[config.mk]
export PLATFORM = asap7
export DESIGN_NAME = alu_nibble_sequencer
export DESIGN_NICKNAME = d
export VERILOG_FILES = /design/src/rtl/alu_nibble_sequencer_pkg.sv /design/src/rtl/alu_nibble_sequencer_alu4bit.sv /design/src/rtl/alu_nibble_sequencer.sv
export SDC_FILE = /design/constraint.sdc
export NUM_CORES = 1
export LEC_CHECK = 0
export BUFFER_PORTS_ARGS = -buffer_cell BUFx4_ASAP7_75t_R
export CAP_MARGIN = 30
export CORE_UTILIZATION = 55
export CORNER = TC
export DETAILED_ROUTE_END_ITERATION = 16
export GPL_ROUTABILITY_DRIVEN = 1
export GPL_TIMING_DRIVEN = 1
export PLACE_DENSITY = 0.8
export SLEW_MARGIN = 10
export SYNTH_ARGS = -nofsm -noshare
export SYNTH_HDL_FRONTEND = slang
export SYNTH_SLANG_ARGS = --single-unit
[constraint.sdc]
# times in ps, capacitances in fF
create_clock -name clk -period 780 [get_ports clk]
set_clock_uncertainty 15 [all_clocks]
set_input_delay 156 -clock clk [delete_from_list [all_inputs] [get_ports clk]]
set_output_delay 156 -clock clk [all_outputs]
set_load 0.5 [all_outputs]
[src/rtl/alu_nibble_sequencer_pkg.sv]
// Shared ALU definitions for the nibble-serial ALU sequencer.
//   - Op encodings understood by the 4-bit slice and the sequencer.
//   - Op legality and arithmetic-class helpers.
//   - Sequencer state enum.
package alu_nibble_sequencer_pkg;

    localparam logic [2:0] OP_AND = 3'b000;
    localparam logic [2:0] OP_OR  = 3'b001;
    localparam logic [2:0] OP_ADD = 3'b010;
    localparam logic [2:0] OP_SUB = 3'b110;
    localparam logic [2:0] OP_SLT = 3'b111;

    typedef enum logic [1:0] {
        IDLE = 2'd0,
        RUN  = 2'd1,
        DONE = 2'd2
    } state_e;

    function automatic logic op_is_legal(input logic [2:0] op);
        logic legal;
        case (op)
            OP_AND, OP_OR, OP_ADD, OP_SUB, OP_SLT: legal = 1'b1;
            default:                               legal = 1'b0;
        endcase
        return legal;
    endfunction

    // ADD, SUB and SLT all go through the adder; AND/OR do not.
    function automatic logic op_is_arith(input logic [2:0] op);
        return op[1];
    endfunction

endpackage

[src/rtl/alu_nibble_sequencer_alu4bit.sv]
// ALU4Bit: 4-bit combinational ALU slice with carry chaining.
// Ports:
//   i_a, i_b      4-bit operands
//   i_cin         carry in
//   i_op          op[2] inverts b, op[1:0] selects AND/OR/ADD/LESS
//   i_less        bit 0 of the result when op[1:0] == 2'b11
//   o_result      slice result
//   o_cout        adder carry out
//   o_overflow    signed overflow of the adder (meaningful for the top slice)
//   o_set         sign bit of the adder output (feeds SLT)
//   o_g, o_p      group generate / propagate for carry-lookahead users
//   o_zero        o_result == 0
module alu_nibble_sequencer_alu4bit (
    input  logic [3:0] i_a,
    input  logic [3:0] i_b,
    input  logic       i_cin,
    input  logic [2:0] i_op,
    input  logic       i_less,
    output logic [3:0] o_result,
    output logic       o_cout,
    output logic       o_overflow,
    output logic       o_set,
    output logic       o_g,
    output logic       o_p,
    output logic       o_zero
);

    logic [3:0] w_b;
    logic [4:0] w_sum;
    logic [3:0] w_gen;
    logic [3:0] w_prop;

    assign w_b    = i_op[2] ? ~i_b : i_b;
    assign w_sum  = {1'b0, i_a} + {1'b0, w_b} + {4'b0000, i_cin};
    assign w_gen  = i_a & w_b;
    assign w_prop = i_a | w_b;

    assign o_cout     = w_sum[4];
    assign o_set      = w_sum[3];
    // Operands of equal sign producing a sum of the other sign.
    assign o_overflow = (i_a[3] == w_b[3]) && (w_sum[3] != i_a[3]);
    assign o_g        = w_gen[3] | (w_prop[3] & w_gen[2]) | (w_prop[3] & w_prop[2] & w_gen[1])
                      | (w_prop[3] & w_prop[2] & w_prop[1] & w_gen[0]);
    assign o_p        = &w_prop;

    always_comb begin
        o_result = 4'b0000;
        case (i_op[1:0])
            2'b00:   o_result = i_a & w_b;
            2'b01:   o_result = i_a | w_b;
            2'b10:   o_result = w_sum[3:0];
            default: o_result = {3'b000, i_less};
        endcase
    end

    assign o_zero = (o_result == 4'b0000);

endmodule

[src/rtl/alu_nibble_sequencer.sv]
// alu_nibble_sequencer: runs WIDTH-bit ALU ops through one 4-bit slice, one nibble per clock,
// least-significant nibble first, with the carry held in a register between nibbles.
// WIDTH must be a multiple of 4 and at least 8.
// Ports:
//   clk, rst_n                       clock, async active-low reset
//   i_req_valid / o_req_ready        request handshake (ready only in IDLE)
//   i_req_op, i_req_a, i_req_b       operation and operands
//   o_rsp_valid / i_rsp_ready        response handshake
//   o_rsp_result                     result
//   o_rsp_cout, o_rsp_overflow       carry / signed overflow of the top nibble (0 for logic ops)
//   o_rsp_zero                       full result is zero
//   o_rsp_err                        request used an illegal op
//   o_busy                           not IDLE
module alu_nibble_sequencer
    import alu_nibble_sequencer_pkg::*;
#(
    parameter int unsigned WIDTH = 16
) (
    input  logic             clk,
    input  logic             rst_n,
    input  logic             i_req_valid,
    output logic             o_req_ready,
    input  logic [2:0]       i_req_op,
    input  logic [WIDTH-1:0] i_req_a,
    input  logic [WIDTH-1:0] i_req_b,
    output logic             o_rsp_valid,
    input  logic             i_rsp_ready,
    output logic [WIDTH-1:0] o_rsp_result,
    output logic             o_rsp_cout,
    output logic             o_rsp_overflow,
    output logic             o_rsp_zero,
    output logic             o_rsp_err,
    output logic             o_busy
);

    localparam int unsigned NIB = WIDTH / 4;
    localparam int unsigned KW  = $clog2(NIB);
    localparam logic [KW-1:0] K_LAST = KW'(NIB - 1);

    state_e           r_state;
    logic [WIDTH-1:0] r_a;
    logic [WIDTH-1:0] r_b;
    logic [WIDTH-1:0] r_acc;
    logic [2:0]       r_op;
    logic [KW-1:0]    r_k;
    logic             r_carry;

    logic             r_rsp_valid;
    logic [WIDTH-1:0] r_rsp_result;
    logic             r_rsp_cout;
    logic             r_rsp_overflow;
    logic             r_rsp_zero;
    logic             r_rsp_err;

    logic [3:0]       w_nib_a;
    logic [3:0]       w_nib_b;
    logic [2:0]       w_slice_op;
    logic [3:0]       w_slice_res;
    logic             w_slice_cout;
    logic             w_slice_ovf;
    logic             w_slice_set;
    logic             w_slice_g_unused;
    logic             w_slice_p_unused;
    logic             w_slice_zero_unused;
    logic [WIDTH-1:0] w_acc_next;
    logic [WIDTH-1:0] w_final_res;
    logic             w_arith;

    assign w_nib_a    = 4'(r_a >> {r_k, 2'b00});
    assign w_nib_b    = 4'(r_b >> {r_k, 2'b00});
    // SLT runs as a subtraction; the less-than bit is formed after the top nibble.
    assign w_slice_op = (r_op == OP_SLT) ? OP_SUB : r_op;
    assign w_arith    = op_is_arith(r_op);

    alu_nibble_sequencer_alu4bit u_alu4 (
        .i_a        (w_nib_a),
        .i_b        (w_nib_b),
        .i_cin      (r_carry),
        .i_op       (w_slice_op),
        .i_less     (1'b0),
        .o_result   (w_slice_res),
        .o_cout     (w_slice_cout),
        .o_overflow (w_slice_ovf),
        .o_set      (w_slice_set),
        .o_g        (w_slice_g_unused),
        .o_p        (w_slice_p_unused),
        .o_zero     (w_slice_zero_unused)
    );

    // Accumulated result with the current nibble merged in, so the final nibble is visible
    // on the same edge it is produced.
    always_comb begin
        w_acc_next = r_acc;
        w_acc_next[{r_k, 2'b00} +: 4] = w_slice_res;
    end

    always_comb begin
        w_final_res = w_acc_next;
        if (r_op == OP_SLT) begin
            w_final_res = {{(WIDTH-1){1'b0}}, w_slice_set ^ w_slice_ovf};
        end
    end

    always_ff @(posedge clk or negedge rst_n) begin
        if (!rst_n) begin
            r_state        <= IDLE;
            r_a            <= '0;
            r_b            <= '0;
            r_acc          <= '0;
            r_op           <= OP_AND;
            r_k            <= '0;
            r_carry        <= 1'b0;
            r_rsp_valid    <= 1'b0;
            r_rsp_result   <= '0;
            r_rsp_cout     <= 1'b0;
            r_rsp_overflow <= 1'b0;
            r_rsp_zero     <= 1'b0;
            r_rsp_err      <= 1'b0;
        end else begin
            case (r_state)
                IDLE: begin
                    if (i_req_valid) begin
                        r_a     <= i_req_a;
                        r_b     <= i_req_b;
                        r_op    <= i_req_op;
                        r_k     <= '0;
                        r_carry <= i_req_op[2];
                        r_acc   <= '0;
                        if (op_is_legal(i_req_op)) begin
                            r_state <= RUN;
                        end else begin
                            r_state        <= DONE;
                            r_rsp_valid    <= 1'b1;
                            r_rsp_result   <= '0;
                            r_rsp_cout     <= 1'b0;
                            r_rsp_overflow <= 1'b0;
                            r_rsp_zero     <= 1'b1;
                            r_rsp_err      <= 1'b1;
                        end
                    end
                end
                RUN: begin
                    r_acc   <= w_acc_next;
                    r_carry <= w_slice_cout;
                    r_k     <= r_k + 1'b1;
                    if (r_k == K_LAST) begin
                        r_state        <= DONE;
                        r_rsp_valid    <= 1'b1;
                        r_rsp_result   <= w_final_res;
                        r_rsp_cout     <= w_arith & w_slice_cout;
                        r_rsp_overflow <= w_arith & w_slice_ovf;
                        r_rsp_zero     <= (w_final_res == '0);
                        r_rsp_err      <= 1'b0;
                    end
                end
                DONE: begin
                    if (i_rsp_ready) begin
                        r_state     <= IDLE;
                        r_rsp_valid <= 1'b0;
                    end
                end
                default: begin
                    r_state <= IDLE;
                end
            endcase
        end
    end

    assign o_req_ready    = (r_state == IDLE);
    assign o_busy         = (r_state != IDLE);
    assign o_rsp_valid    = r_rsp_valid;
    assign o_rsp_result   = r_rsp_result;
    assign o_rsp_cout     = r_rsp_cout;
    assign o_rsp_overflow = r_rsp_overflow;
    assign o_rsp_zero     = r_rsp_zero;
    assign o_rsp_err      = r_rsp_err;

endmodule

# Yosys cells after proc, flatten, opt, wreduce, memory -nomap -nowiden

Cells that the tools add are included.

Memories: 0
Word-level logic and storage cells: 95
Bits of input ports: 39
ROM bits: 0
Register bits after elaboration: 77
Bits in latches: 0
Bits in writable memories: 0
Output and inout bits: 23

Add/sub/neg operators: 4
Multiply operators: 0
Shifts and indexed selects: 4
Div/mod/pow operators: 0
Bitwise gates (word level): 6
Mux-type cells: 38
Reductions and logical operators: 14
Equality and inequality tests: 16
Order comparisons: 0

Operator list:

| operator                 | number |
|---|---|
| $mux W16                 | 5 |
| $pmux W16 S2             | 2 |
| $shr A16 B4 Y4           | 2 |
| $bwmux W16               | 1 |
| $logic_not A16 Y1        | 1 |
| $shift A4 B6 Y16 const A | 1 |
| $shiftx A4 B6 Y16        | 1 |
| $mux W1                  | 14 |
| $pmux W4 S3              | 1 |
| $mux W2                  | 5 |
| $pmux W1 S2              | 5 |
| $eq A3 B3 Y1 const B     | 3 |
| $ne A2 B2 Y1 const B     | 4 |
| $eq A2 B2 Y1 const B     | 3 |
| $neg A4 Y6               | 1 |
| $pmux W2 S3              | 1 |
| $add A4 B4 Y5            | 1 |
| $add A5 B1 Y5            | 1 |
| $reduce_and A5 Y1        | 1 |
| $reduce_or A5 Y1         | 1 |
| $and A4 B4 Y4            | 1 |
| $eq A2 B1 Y1 const B     | 2 |
| $logic_not A2 Y1         | 2 |
| $mux W4                  | 1 |
| 19 further kinds         | 22 |

# Longest topological paths before layout

Gate-level depths: netlist (run 1).

Word-level depth: 12
Mapped depth: 16
Depth with buffers taken out: 14

# Hierarchy

Synthesis (run 1) repeated with hierarchy kept, for this count alone.

Cell total of the unflattened synthesis: 506
Area total of the unflattened synthesis: 67.505 um^2

By module, submodules not included:

| module                       | instances | cells each | area an instance (um^2) | sequential area each (um^2) |
|---|---|---|---|---|
| alu_nibble_sequencer         | 1         | 425        | 59.326                  | 29.189 |
| alu_nibble_sequencer_alu4bit | 1         | 81         | 8.179                   | 0.000 |

# Least setup slack after synthesis (run 1)

Ideal clock, no wire load.

Path kind: register to register
Start: register r_k[1]
End: register r_rsp_zero (netlist: o_rsp_zero)
Setup slack: 248.5 ps
Arrival: 497.8 ps
Buffers on the path: 2
Clock period less this slack: 531.5 ps
Cell stages (with the launch flop): 17
Setup time: 18.7 ps
Data required time: 746.3 ps
Cells stage by stage: DFFASRHQNx1 -> BUFx6f -> BUFx12f -> NAND2x1 -> OA211x2 -> NOR2x1 -> XNOR2x2 -> FAx1 -> FAx1 -> INVx1 -> OR4x1 -> AO22x1 -> OA31x2 -> AO31x2 -> AND5x1 -> AND5x1 -> AO21x2

Longest elaborated chain between the ends: 12
Elaborated cells between the ends (all ways): 24
Those cells by class: add/sub (3); eq/ne (4); shift (4); mux (6); bitwise (4); reduce/logical (3)

Ends and longest elaborated chain:

| element                                                         | line                                                                   | text |
|---|---|---|
| start, declared                                                 | alu_nibble_sequencer.sv:45                                             | `logic [KW-1:0] r_k;` |
| start signal, assigned                                          | alu_nibble_sequencer.sv:145                                            | `r_k <= r_k + 1'b1;` |
| $shr A16 B4 Y4                                                  | alu_nibble_sequencer.sv:70                                             | `assign w_nib_b = 4'(r_b >> {r_k, 2'b00});` |
| $not A4 Y4                                                      | alu_nibble_sequencer_alu4bit.sv:33                                     | `assign w_b = i_op[2] ? ~i_b : i_b;` |
| $mux W4                                                         | alu_nibble_sequencer_alu4bit.sv:33                                     |  |
| $add A4 B4 Y5                                                   | alu_nibble_sequencer_alu4bit.sv:34                                     | `assign w_sum = {1'b0, i_a} + {1'b0, w_b} + {4'b0000, i_cin};` |
| $add A5 B1 Y5                                                   | alu_nibble_sequencer_alu4bit.sv:34                                     |  |
| $pmux W4 S3 / $ne A1 B1 Y1 (equally long branches)              | alu_nibble_sequencer_alu4bit.sv:48, alu_nibble_sequencer_alu4bit.sv:41 |  |
| $shiftx A4 B6 Y16 / $logic_and A1 B1 Y1 (equally long branches) | alu_nibble_sequencer.sv:94, alu_nibble_sequencer_alu4bit.sv:41         |  |
| $bwmux W16 / $xor A1 B1 Y1 (equally long branches)              | alu_nibble_sequencer.sv:94, alu_nibble_sequencer.sv:100                |  |
| $mux W16                                                        | alu_nibble_sequencer.sv:99                                             | `if (r_op == OP_SLT) begin` |
| $logic_not A16 Y1                                               | alu_nibble_sequencer.sv:152                                            | `r_rsp_zero <= (w_final_res == '0);` |
| $mux W1                                                         | alu_nibble_sequencer.sv:146                                            | `if (r_k == K_LAST) begin` |
| $pmux W1 S2                                                     | alu_nibble_sequencer.sv:120                                            | `case (r_state)` |
| end signal, assigned                                            | alu_nibble_sequencer.sv:152                                            |  |
| end, declared                                                   | alu_nibble_sequencer.sv:52                                             | `logic r_rsp_zero;` |

Parallel ways exist; a longest one is shown, timed or not. The select of a mux whose other input is x is not followed.
A chain may end at the register's enable or synchronous reset.

# Worst setup path after layout (run 1)

Start: register r_k[0]
End: register r_rsp_zero (netlist: o_rsp_zero)

The elaborated chain is that of the path after synthesis.

==> results.ini, run 1 <==
[synth]
synth.largest_area_cell = DFFASRHQNx1
async_reset_ff_share_pct = 100
ys_seq_elements = 77
synth_compound_area_share_pct = 30.4
netlist_instances = 456
synth_most_common_cell = DFFASRHQNx1
synth_comb_area_leader = compound AO/OA/AOI/OAI gates
synth-simple-area-share_pct = 17.2
ys_types = 43
yosysWarnings = 1
synth_area_per_cell_um2 = 0.147
synth_top_cells_by_area = DFFASRHQNx1 44%, AO21x1 7.2%, OAI22x1 6.8%
synth_top_flop_cell = DFFASRHQNx1
ys_seq_area_share_pct = 43.7
synthAdderAreaFrac_pct = 1.20
netlist_area_um2 = 66.8
synth_xor_area_share_pct = 0.480
netlist_top_cells_count = 77 x DFFASRHQNx1, 55 x AO21x1, 50 x INVx1, 42 x NOR2x1, 31 x OAI22x1
synth_top_area_share_pct = 43.7

[final_layout]
fin_area_um2 = 78.6
nNetsFinal = 621
instances_no_fill = 665
diodes = 0
drive_above_1_share_pct = 30.1
area_growth_pct = 17.6

[hold_path]
hold_path_depth = 1
hold_class = reg2reg

[drt]
dr.pass1.iters = 4
post-route-drc-count = 0
ant_nets = 0
vias = 4611
routed-wl-m3_um = 646
routed_wl_um = 1250
drtIter0Drc = 101
wl_m4_um = 122
wl_m2_um = 441
wl_per_cell_um = 1.88
routed_via_density = 6.93

[worst_setup_path]
path_class = reg2reg
critPathRequiredTime_ps = 813
end_kind = register
reg2regPathDepth = 15
start_kind = register
cp.arrival_ps = 657
crit_fanout = 21

[die]
die_area_um2 = 170
die_w_um = 13.0
rows = 40
num_io_pins = 62
die-height_um = 13.0
core-area_um2 = 118
start_util_pct = 56.5

[cts]
cts_resized = 0
clockBufferDepth = 2
cts_tree = built
clkTransAtPathRegs_ps = 24
cts_made_buffers = 9
cts_num_sinks = 77
cts.root.buffer_cell = BUFx4
post-cts-setup-buffers = 0
htree_levels = 3
hold_buffers = 0
clk_latency_ps = 65

[global_route]
gr-usage-m2_pct = 20.4
grt_overflow = 0
grt_max_degree = 78
grt_usage_pct = 9.56
grt_pass1_wl_um = 2050
m4_usage_pct = 3.71
grt_pass1_vias = 4341
globalRoute.busiestLayer = M2
use_m3_pct = 19.9

[sta]
final_hold_viol_count = 0
worst_hold_slack_ps = 40.6
max_freq_ghz = 1.60
tightest_slew_ps = 193
finalSetupTns_ps = 0
slew_violations = 0
relSlewSlack_pct = 39.7
rsz0062_at_grt = no
setup_viol = 0
post-route-period-util_pct = 80.0
fin_crit_ps = 624

[place]
dp_cells = 648
hpwl_um = 927
port_buffers = 61
globalplace.congestion = 0.606
dpl_cell_area_um2 = 76.6

[power]
ir_drop_v = 0.00454
power_density_nw_per_um2 = 9940
p_leak_nw = 52.3

[run]
cap_violations = 0

[outcome]
status = finished clean

[where the power goes]
| part | internal, W | leakage, nW | switching [W] |
|---|---|---|---|
| logic | 0.000237 | 37.9 | 0.000252 |
| registers | 0.000167 | 12.3 | 0.0000502 |
| clock network | 0.0000343 | 2.12 | 0.0000419 |
| total | 0.000438 | 52.3 | 0.000344 |
[sequential cells by signal, indices dropped and copies added (netlist names), 2 cells and up]
register      count
r_b              16
r_k               2
r_op              3
r_acc            16
o_rsp_result     16
r_state           2
r_a              16
[final cells by class]
type                            instances  area [um2]
Fill cell                             657        39.8
Multi-Input combinational cell        299        32.9
Sequential cell                        77        29.2
Timing Repair Buffer                   65        6.81
Tie cell                               77        3.37
Tap cell                               80        2.33
Inverter                               51        2.25
Clock buffer                           12        1.37
Clock inverter                          4       0.365
[layout by cell type (no fill, tap or decap), types with 3 or more instances in the layout]
cell type    synthesis  final
DFFASRHQNx1         77     77
TIEHIx1              1     77
BUFx4                0     70
AO21x1              55     55
INVx1               50     50
NOR2x1              42     42
OAI22x1             31     31
AND2x2              25     25
NAND2x1             24     24
OA21x2              20     20
OA211x2             13     13
OR2x2               10     10
AO32x1              10     10
AND3x1               9      9
OAI21x1              7      7
AO211x2              6      6
OR3x1                6      6
OR4x1                4      4
AO31x2               4      4
AOI211x1             3      3
MAJx2                3      3
BUFx3                3      3
[routing by layer]
| layer | part of all wire, % | up-vias |
|---|---|---|
| M6 | 0 | 0 |
| M3 | 52 | 255 |
| M4 | 9.8 | 46 |
| M5 | 3.0 | 0 |
| M7 | 0 | - |
| M1 | - | 1758 |
| M2 | 35 | 2552 |
[stage by stage]
step | power [W] | setup slack (ps) | util, %
5_1_grt | 0.000813 | 136 | 66.4
3_5_place_dp | 0.000705 | 160 | 64.7
3_3_place_gp | 0.000698 | 171 | 64.7
6_report | 0.000782 | 156 | 66.4
2_1_floorplan | 0.000643 | 248 | -
4_1_cts | 0.000780 | 156 | 66.1
[cell families after synthesis]
family	after synthesis
simple gates	127
buf+inv	79
fa+ha+maj	5
compound gates	165
other cells	1
flops	77
xor+xnor	2
[critical path, stage by stage (launching register included)]
cell	delay, ps
DFFASRHQNx1	57
BUFx3	39
INVx1	55
OA211x2	66
NOR2x1	20
XNOR2x2	40
FAx1	35
FAx1	37
INVx1	25
OR4x1	20
AO22x1	22
OA31x2	38
AO31x2	30
AND5x1	41
AND5x1	42
AO21x2	22
[final timing paths]
path,startpoint,to,slack [ps]
worst max-delay path,r_k[0],o_rsp_zero,156
worst min-delay path,r_acc[10],r_acc[10],41
worst max register to register,r_k[0],o_rsp_zero,156
worst min register to register,r_acc[10],r_acc[10],41
max in group asynchronous,rst_n,r_b[1],595
min in group asynchronous,rst_n,o_rsp_result[12],103
(Power assumes the default switching activity.)
==> run 2: changes to the inputs <==
==> constraint.sdc (replaced) <==
# times in ps, capacitances in fF
create_clock -name clk -period 630 [get_ports clk]
set_clock_uncertainty 15 [all_clocks]
set_input_delay 126 -clock clk [delete_from_list [all_inputs] [get_ports clk]]
set_output_delay 126 -clock clk [all_outputs]
set_load 0.5 [all_outputs]
==> run 2 against run 1 <==
Final cell count increased by 0.60%. Non-clock buffer count increased by 4. Clock-buffer cell count increased by 1.
==> results.ini, run 2 (synthesis results as in run 1) <==
[outcome]
status = finished clean  ; unchanged

[worst_setup_path]
worstPathCellList = BUFx6f -> NAND2x1 -> OA211x2 -> NOR2x1 -> FAx1 -> FAx1 -> INVx1 -> OR4x1 -> AO22x1 -> OA31x2 -> AO31x2 -> AND5x1 -> AND5x1 -> AO21x2  ; was BUFx3 -> INVx1 -> OA211x2 -> NOR2x1 -> XNOR2x2 -> FAx1 -> FAx1 -> INVx1 -> OR4x1 -> AO22x1 -> OA31x2 -> AO31x2 -> AND5x1 -> AND5x1 -> AO21x2
start_kind = register  ; unchanged
crit_fanout = 22  ; was 21
critPathBufInv = 2  ; was 3
critPathRequiredTime_ps = 663  ; was 813 ps
end_kind = register  ; unchanged
cp_top_family = simple AND/OR/NAND/NOR gates  ; was compound AO/OA/AOI/OAI gates
path_class = reg2reg  ; unchanged
cp.arrival_ps = 595  ; was 657 ps
reg2regPathDepth = 14  ; was 15
max_stage_delay_ps = 93  ; was 66 ps
path_depth = 14  ; was 15
crit_path_top_delay_cell = DFFASRHQNx1  ; was OA211x2

[cts]
cts_made_buffers = 9  ; unchanged
clkTransAtPathRegs_ps = 23  ; was 24 ps
cts_resized = 0  ; unchanged
cts.root.buffer_cell = BUFx4  ; unchanged
clk_latency_ps = 65  ; about the same
post-cts-setup-buffers = 0  ; unchanged
clockBufferDepth = 2  ; unchanged
cts_num_sinks = 77  ; unchanged
hold_buffers = 0  ; unchanged
cts_tree = built  ; unchanged
htree_levels = 3  ; unchanged

[power]
power_density_nw_per_um2 = 12300  ; was 9940 nW/um2
ir_drop_v = 0.00610  ; was 0.00454 V
p_leak_nw = 53.1  ; was 52.3 nW
power.total_w = 0.000973  ; was 0.000782 W

[final_layout]
drive_above_1_share_pct = 30.6  ; was 30.1%
diodes = 0  ; unchanged
nNetsFinal = 625  ; was 621
multiInputGateArea_um2 = 32.9  ; unchanged
area_growth_pct = 18.3  ; was 17.6%
final_cell_mix = 77 x DFFASRHQNx1, 77 x TIEHIx1, 70 x BUFx4  ; unchanged
fillerInstances = 633  ; was 657
seqCellArea_um2 = 29.2  ; unchanged

[die]
die-height_um = 13.0  ; unchanged
core-area_um2 = 118  ; unchanged
start_util_pct = 56.5  ; unchanged
die_area_um2 = 170  ; unchanged
num_io_pins = 62  ; unchanged
die_w_um = 13.0  ; unchanged
rows = 40  ; unchanged

[sta]
setup_viol = 0  ; unchanged
slew_violations = 0  ; unchanged
relSlewSlack_pct = 35.1  ; was 39.7%
max_freq_ghz = 1.78  ; was 1.60 GHz
fin_crit_ps = 562  ; was 624 ps
fin_ws_ps = 67.5  ; was 156 ps
tightest_slew_ps = 208  ; was 193 ps
post-route-period-util_pct = 89.3  ; was 80.0%
finalSetupTns_ps = 0  ; unchanged
rsz0062_at_grt = no  ; unchanged
final_hold_viol_count = 0  ; unchanged

[drt]
vias = 4686  ; was 4611
wl_m4_um = 137  ; was 122 um
ant_nets = 0  ; unchanged
dr.pass1.iters = 4  ; unchanged
post-route-drc-count = 0  ; unchanged
highest_layer = M5  ; unchanged
routed_via_density = 7.00  ; was 6.93
drtIter0Drc = 119  ; was 101
routed_wl_um = 1240  ; was 1250 um
wl_per_cell_um = 1.86  ; was 1.88 um
routed-wl-m3_um = 629  ; was 646 um
wl_m2_um = 437  ; was 441 um

[global_route]
grt_overflow = 0  ; unchanged
grt_usage_pct = 9.53  ; was 9.56%
grt_pass1_wl_um = 2060  ; was 2050 um
grt_pass1_vias = 4305  ; was 4341
grt_max_degree = 78  ; unchanged

[place]
globalplace.congestion = 0.616  ; was 0.606
port_buffers = 61  ; unchanged
dpl_worst_slack_ps = 75.9  ; was 160 ps
hpwl_um = 947  ; was 927 um

[run]
cap_violations = 0  ; unchanged

[hold_path]
hold_path_depth = 1  ; unchanged
hold_class = reg2reg  ; unchanged

==> run 2: cell types whose count changed in the layout (fill, tap and decap cells not counted) <==
| cell | previous run | this run |
|---|---|---|
| BUFx3 | 3 | 6 |
| INVx3 | 1 | 3 |
| BUFx24 | 0 | 1 |
| INVx5 | 2 | 0 |
| INVx4 | 1 | 0 |
| BUFx6f | 0 | 1 |
| BUFx16f | 1 | 0 |
| BUFx2 | 1 | 2 |
==> run 2: cell type report <==
class | count | area share, %
inverter | 51 | 2.84
timing repair buffer | 69 | 9.28
clock inverter | 3 | 0.277
multi-input combinational | 299 | 41.7
sequential | 77 | 36.9
tie | 77 | 4.26
clock buffer | 13 | 1.83
tap | 80 | 2.95
==> run 2: final timing paths <==
kind	from	to	slack (ps)
max	r_k[1]	o_rsp_zero	68
min	o_rsp_result[13]	o_rsp_result[13]	41
max reg2reg	r_k[1]	o_rsp_zero	68
min reg2reg	o_rsp_result[13]	o_rsp_result[13]	41
max in group asynchronous	rst_n	r_a[15]	467
min in group asynchronous	rst_n	o_rsp_result[4]	74
==> run 2: report_power, final <==
part | internal, W | switching (W)
clock | 0.0000425 | 0.0000487
sequential | 0.000206 | 0.0000588
combinational | 0.000298 | 0.000318
==> run 2: stage by stage <==
stage | cell area, um2 | util, % | hold slack (ps) | instances
4_1_cts | 78.6 | 66.4 | 41.1 | 668
6_report | 79.1 | 66.8 | 41.1 | 669
3_5_place_dp | 77.0 | 65.0 | 41.4 | 652
2_1_floorplan | 70.2 | - | 39.5 | 532
3_3_place_gp | 77.0 | 65.0 | 41.9 | 652
5_1_grt | 79.1 | 66.8 | 42.8 | 669
==> run 2: metal layers <==
layer | up-vias | track usage (%)
M7 | - | 0
M6 | 0 | 0
M3 | 288 | 18.9
M5 | 0 | 2.92
M2 | 2584 | 21.1
M4 | 48 | 4.12
M1 | 1766 | -
==> run 3: changes to the inputs <==
--- a/config.mk
+++ b/config.mk
@@ -7,12 +7,14 @@
 export LEC_CHECK = 0
 export BUFFER_PORTS_ARGS = -buffer_cell BUFx4_ASAP7_75t_R
 export CAP_MARGIN = 30
-export CORE_UTILIZATION = 55
+export CELL_PAD_IN_SITES_DETAIL_PLACEMENT = 1
+export CELL_PAD_IN_SITES_GLOBAL_PLACEMENT = 2
+export CORE_UTILIZATION = 36
 export CORNER = TC
 export DETAILED_ROUTE_END_ITERATION = 16
 export GPL_ROUTABILITY_DRIVEN = 1
 export GPL_TIMING_DRIVEN = 1
-export PLACE_DENSITY = 0.8
+export PLACE_DENSITY = 0.81
 export SLEW_MARGIN = 10
 export SYNTH_ARGS = -nofsm -noshare
 export SYNTH_HDL_FRONTEND = slang
==> constraint.sdc (replaced) <==
# times in ps, capacitances in fF
create_clock -name clk -period 490 [get_ports clk]
set_clock_uncertainty 15 [all_clocks]
set_input_delay 98 -clock clk [delete_from_list [all_inputs] [get_ports clk]]
set_output_delay 98 -clock clk [all_outputs]
set_load 0.5 [all_outputs]
==> run 3 against run 2 <==
The run now ends with negative setup slack unresolved. Worst hold slack got worse by 0.13 ps. Total power up 42%. Via count up 2.8%. First-iteration DRC count increased by 42%. Sequential cell count stayed put. Core utilization decreased by 21 points. Die area increased by 44%. Register-to-register slack worse by 95 ps. Largest cell class unchanged.
==> results.ini, run 3 (synthesis results as in run 1) <==
[final_layout]
instances_no_fill = 729  ; was 669
nNetsFinal = 665  ; was 625
area_growth_pct = 24.7  ; was 18.3%
final_cell_mix = 77 x DFFASRHQNx1, 77 x TIEHIx1, 70 x BUFx4  ; unchanged
diodes = 0  ; unchanged
drive_above_1_share_pct = 35.8  ; was 30.6%
fillerInstances = 1191  ; was 633

[power]
power.total_w = 0.00138  ; was 0.000973 W
ir_drop_v = 0.00357  ; was 0.00610 V
p_sw_w = 0.000588  ; was 0.000426 W
power_density_nw_per_um2 = 16600  ; was 12300 nW/um2
p_sw_share_pct = 42.6  ; was 43.7%
p_int_w = 0.000793  ; was 0.000547 W
p_comb_share_pct = 66.8  ; was 63.4%
clkPwrFrac_pct = 8.8  ; was 9.4%
pwr-share-seq_pct = 24.5  ; was 27.3%
p_leak_nw = 58.6  ; was 53.1 nW

[place]
port_buffers = 61  ; unchanged
hpwl_um = 1160  ; was 947 um
dp_cells = 708  ; was 652
dpl_worst_slack_ps = -26.6  ; was 75.9 ps
globalplace.congestion = 0.551  ; was 0.616

[die]
rows = 50  ; was 40
num_io_pins = 62  ; unchanged
core-area_um2 = 183  ; was 118 um2
die_w_um = 15.6  ; was 13.0 um
start_util_pct = 36.5  ; was 56.5%
die-height_um = 15.6  ; was 13.0 um
die_area_um2 = 244  ; was 170 um2

[drt]
wl_per_cell_um = 2.02  ; was 1.86 um
wl_m4_um = 80  ; was 137 um
dr.pass1.iters = 4  ; unchanged
post-route-drc-count = 0  ; unchanged
vias = 4816  ; was 4686
highest_layer = M5  ; unchanged
drtIter0Drc = 169  ; was 119
wl_m2_um = 583  ; was 437 um
routed_via_density = 6.61  ; was 7.00
routed_wl_um = 1470  ; was 1240 um
routed-wl-m3_um = 763  ; was 629 um
ant_nets = 0  ; unchanged

[sta]
relSlewSlack_pct = 39.1  ; was 35.1%
max_freq_ghz = 1.93  ; was 1.78 GHz
slew_violations = 0  ; unchanged
post-route-period-util_pct = 106  ; was 89.3%
rsz0062_at_grt = yes  ; was no
setup_viol = 8  ; was 0
finalSetupTns_ps = -67.4  ; was 0 ps
tightest_slew_ps = 195  ; was 208 ps
final_hold_viol_count = 0  ; unchanged
fin_crit_ps = 518  ; was 562 ps
fin_ws_ps = -27.8  ; was 67.5 ps

[global_route]
grt_pass1_vias = 4884  ; was 4305
grt_pass1_wl_um = 2420  ; was 2060 um
grt_overflow = 0  ; unchanged
grt_max_degree = 78  ; unchanged
grt_usage_pct = 7.65  ; was 9.53%

[worst_setup_path]
cp.arrival_ps = 550  ; was 595 ps
critPathBufInv = 2  ; unchanged
path_depth = 15  ; was 14
cp_top_family = compound AO/OA/AOI/OAI gates  ; was simple AND/OR/NAND/NOR gates
r2r-start = r_k[1]  ; unchanged
start_kind = register  ; unchanged
path_class = reg2reg  ; unchanged
worstPathCellList = BUFx6f -> NAND2x2 -> OA211x2 -> NOR2x1 -> XNOR2x2 -> FAx1 -> FAx1 -> INVx1 -> OR4x1 -> AO22x1 -> OA31x2 -> AO31x2 -> AND5x1 -> AND5x1 -> AO21x2  ; was BUFx6f -> NAND2x1 -> OA211x2 -> NOR2x1 -> FAx1 -> FAx1 -> INVx1 -> OR4x1 -> AO22x1 -> OA31x2 -> AO31x2 -> AND5x1 -> AND5x1 -> AO21x2
startpoint = r_k[1]  ; unchanged
crit_fanout = 7  ; was 22
max_stage_delay_ps = 66  ; was 93 ps
end_kind = register  ; unchanged
reg2regPathDepth = 15  ; was 14
crit_path_top_delay_cell = DFFASRHQNx1  ; unchanged
critPathRequiredTime_ps = 523  ; was 663 ps

[cts]
hold_buffers = 0  ; unchanged
cts.root.buffer_cell = BUFx4  ; unchanged
clk_latency_ps = 64  ; was 65 ps
cts_made_buffers = 9  ; unchanged
clockBufferDepth = 2  ; unchanged
cts_tree = built  ; unchanged
cts_num_sinks = 77  ; unchanged
clkTransAtPathRegs_ps = 25  ; was 23 ps
htree_levels = 3  ; unchanged

[run]
cap_violations = 0  ; unchanged

[outcome]
status = finished, violations left  ; was finished clean
violations = negative setup slack

[hold_path]
hold_class = reg2reg  ; unchanged
hold_path_depth = 1  ; unchanged
hold_path.startpoint = o_rsp_result[9]  ; was o_rsp_result[13]

[run 3: cell count changes in the layout (fill, tap and decap cells not counted)]
cell	change
AO21x1	-2
BUFx2	-1
BUFx24	-1
BUFx6f	+6
BUFx3	+34
INVx5	+1
AO21x2	+2
NOR2x1	-1
NOR2x2	+1
NAND2x1	-2
NAND2x2	+2
INVx3	+1
[run 3: power groups by stage]
stage | Sequential [W] | Combinational [W] | Clock (W)
5_1_grt | 0.000345 | 0.000968 | 0.000129
6_report | 0.000338 | 0.000922 | 0.000121
3_3_place_gp | 0.000343 | 0.000884 | 0
2_1_floorplan | 0.000320 | 0.000705 | 0
3_5_place_dp | 0.000345 | 0.000897 | 0
4_1_cts | 0.000340 | 0.000913 | 0.000123
[run 3: what timing repair did]
| item | in CTS | in global routing |
|---|---|---|
| cloned | 1 | 0 |
| hold endpoints to repair | 0 | 0 |
| endpoints found under the setup margin | 14 | 17 |
| setup buffers | 2 | 2 |
| resized for setup | 3 | 4 |
| pin swaps | 10 | 9 |
[run 3: worst paths after layout]
check / slack, ps / end
worst max register to register: -28 / o_rsp_zero
worst min-delay path: 41 / o_rsp_result[9]
worst min register to register: 41 / o_rsp_result[9]
max in group asynchronous: 361 / r_b[4]
worst max-delay path: -28 / o_rsp_zero
min in group asynchronous: 46 / o_rsp_result[9]
[run 3: cell type report]
cell class | count | area [um2] | area share (%)
multi-input cells | 299 | 33.1 | 39.8
flip-flops and latches | 77 | 29.2 | 35.0
repair buffers | 109 | 10.8 | 13.0
tie cells | 77 | 3.37 | 4.04
well taps | 100 | 2.92 | 3.50
inverters | 51 | 2.25 | 2.69
clock buffers | 11 | 1.30 | 1.56
clock inverters | 5 | 0.394 | 0.472
[run 3: per-layer routing]
layer | GRT usage (%) | up-vias
M7 | 0 | -
M6 | 0 | 0
M5 | 2.33 | 0
M3 | 16.1 | 184
M4 | 1.96 | 37
M1 | - | 1846
M2 | 16.8 | 2749
[run 3: stage by stage]
step	hold WS, ps	util, %	cell area [um2]
2_1_floorplan	39.5	-	70.2
3_3_place_gp	41.3	44.2	80.9
3_5_place_dp	41.9	44.2	80.9
4_1_cts	41.0	45.4	83.0
5_1_grt	38.0	45.6	83.4
6_report	40.9	45.6	83.4
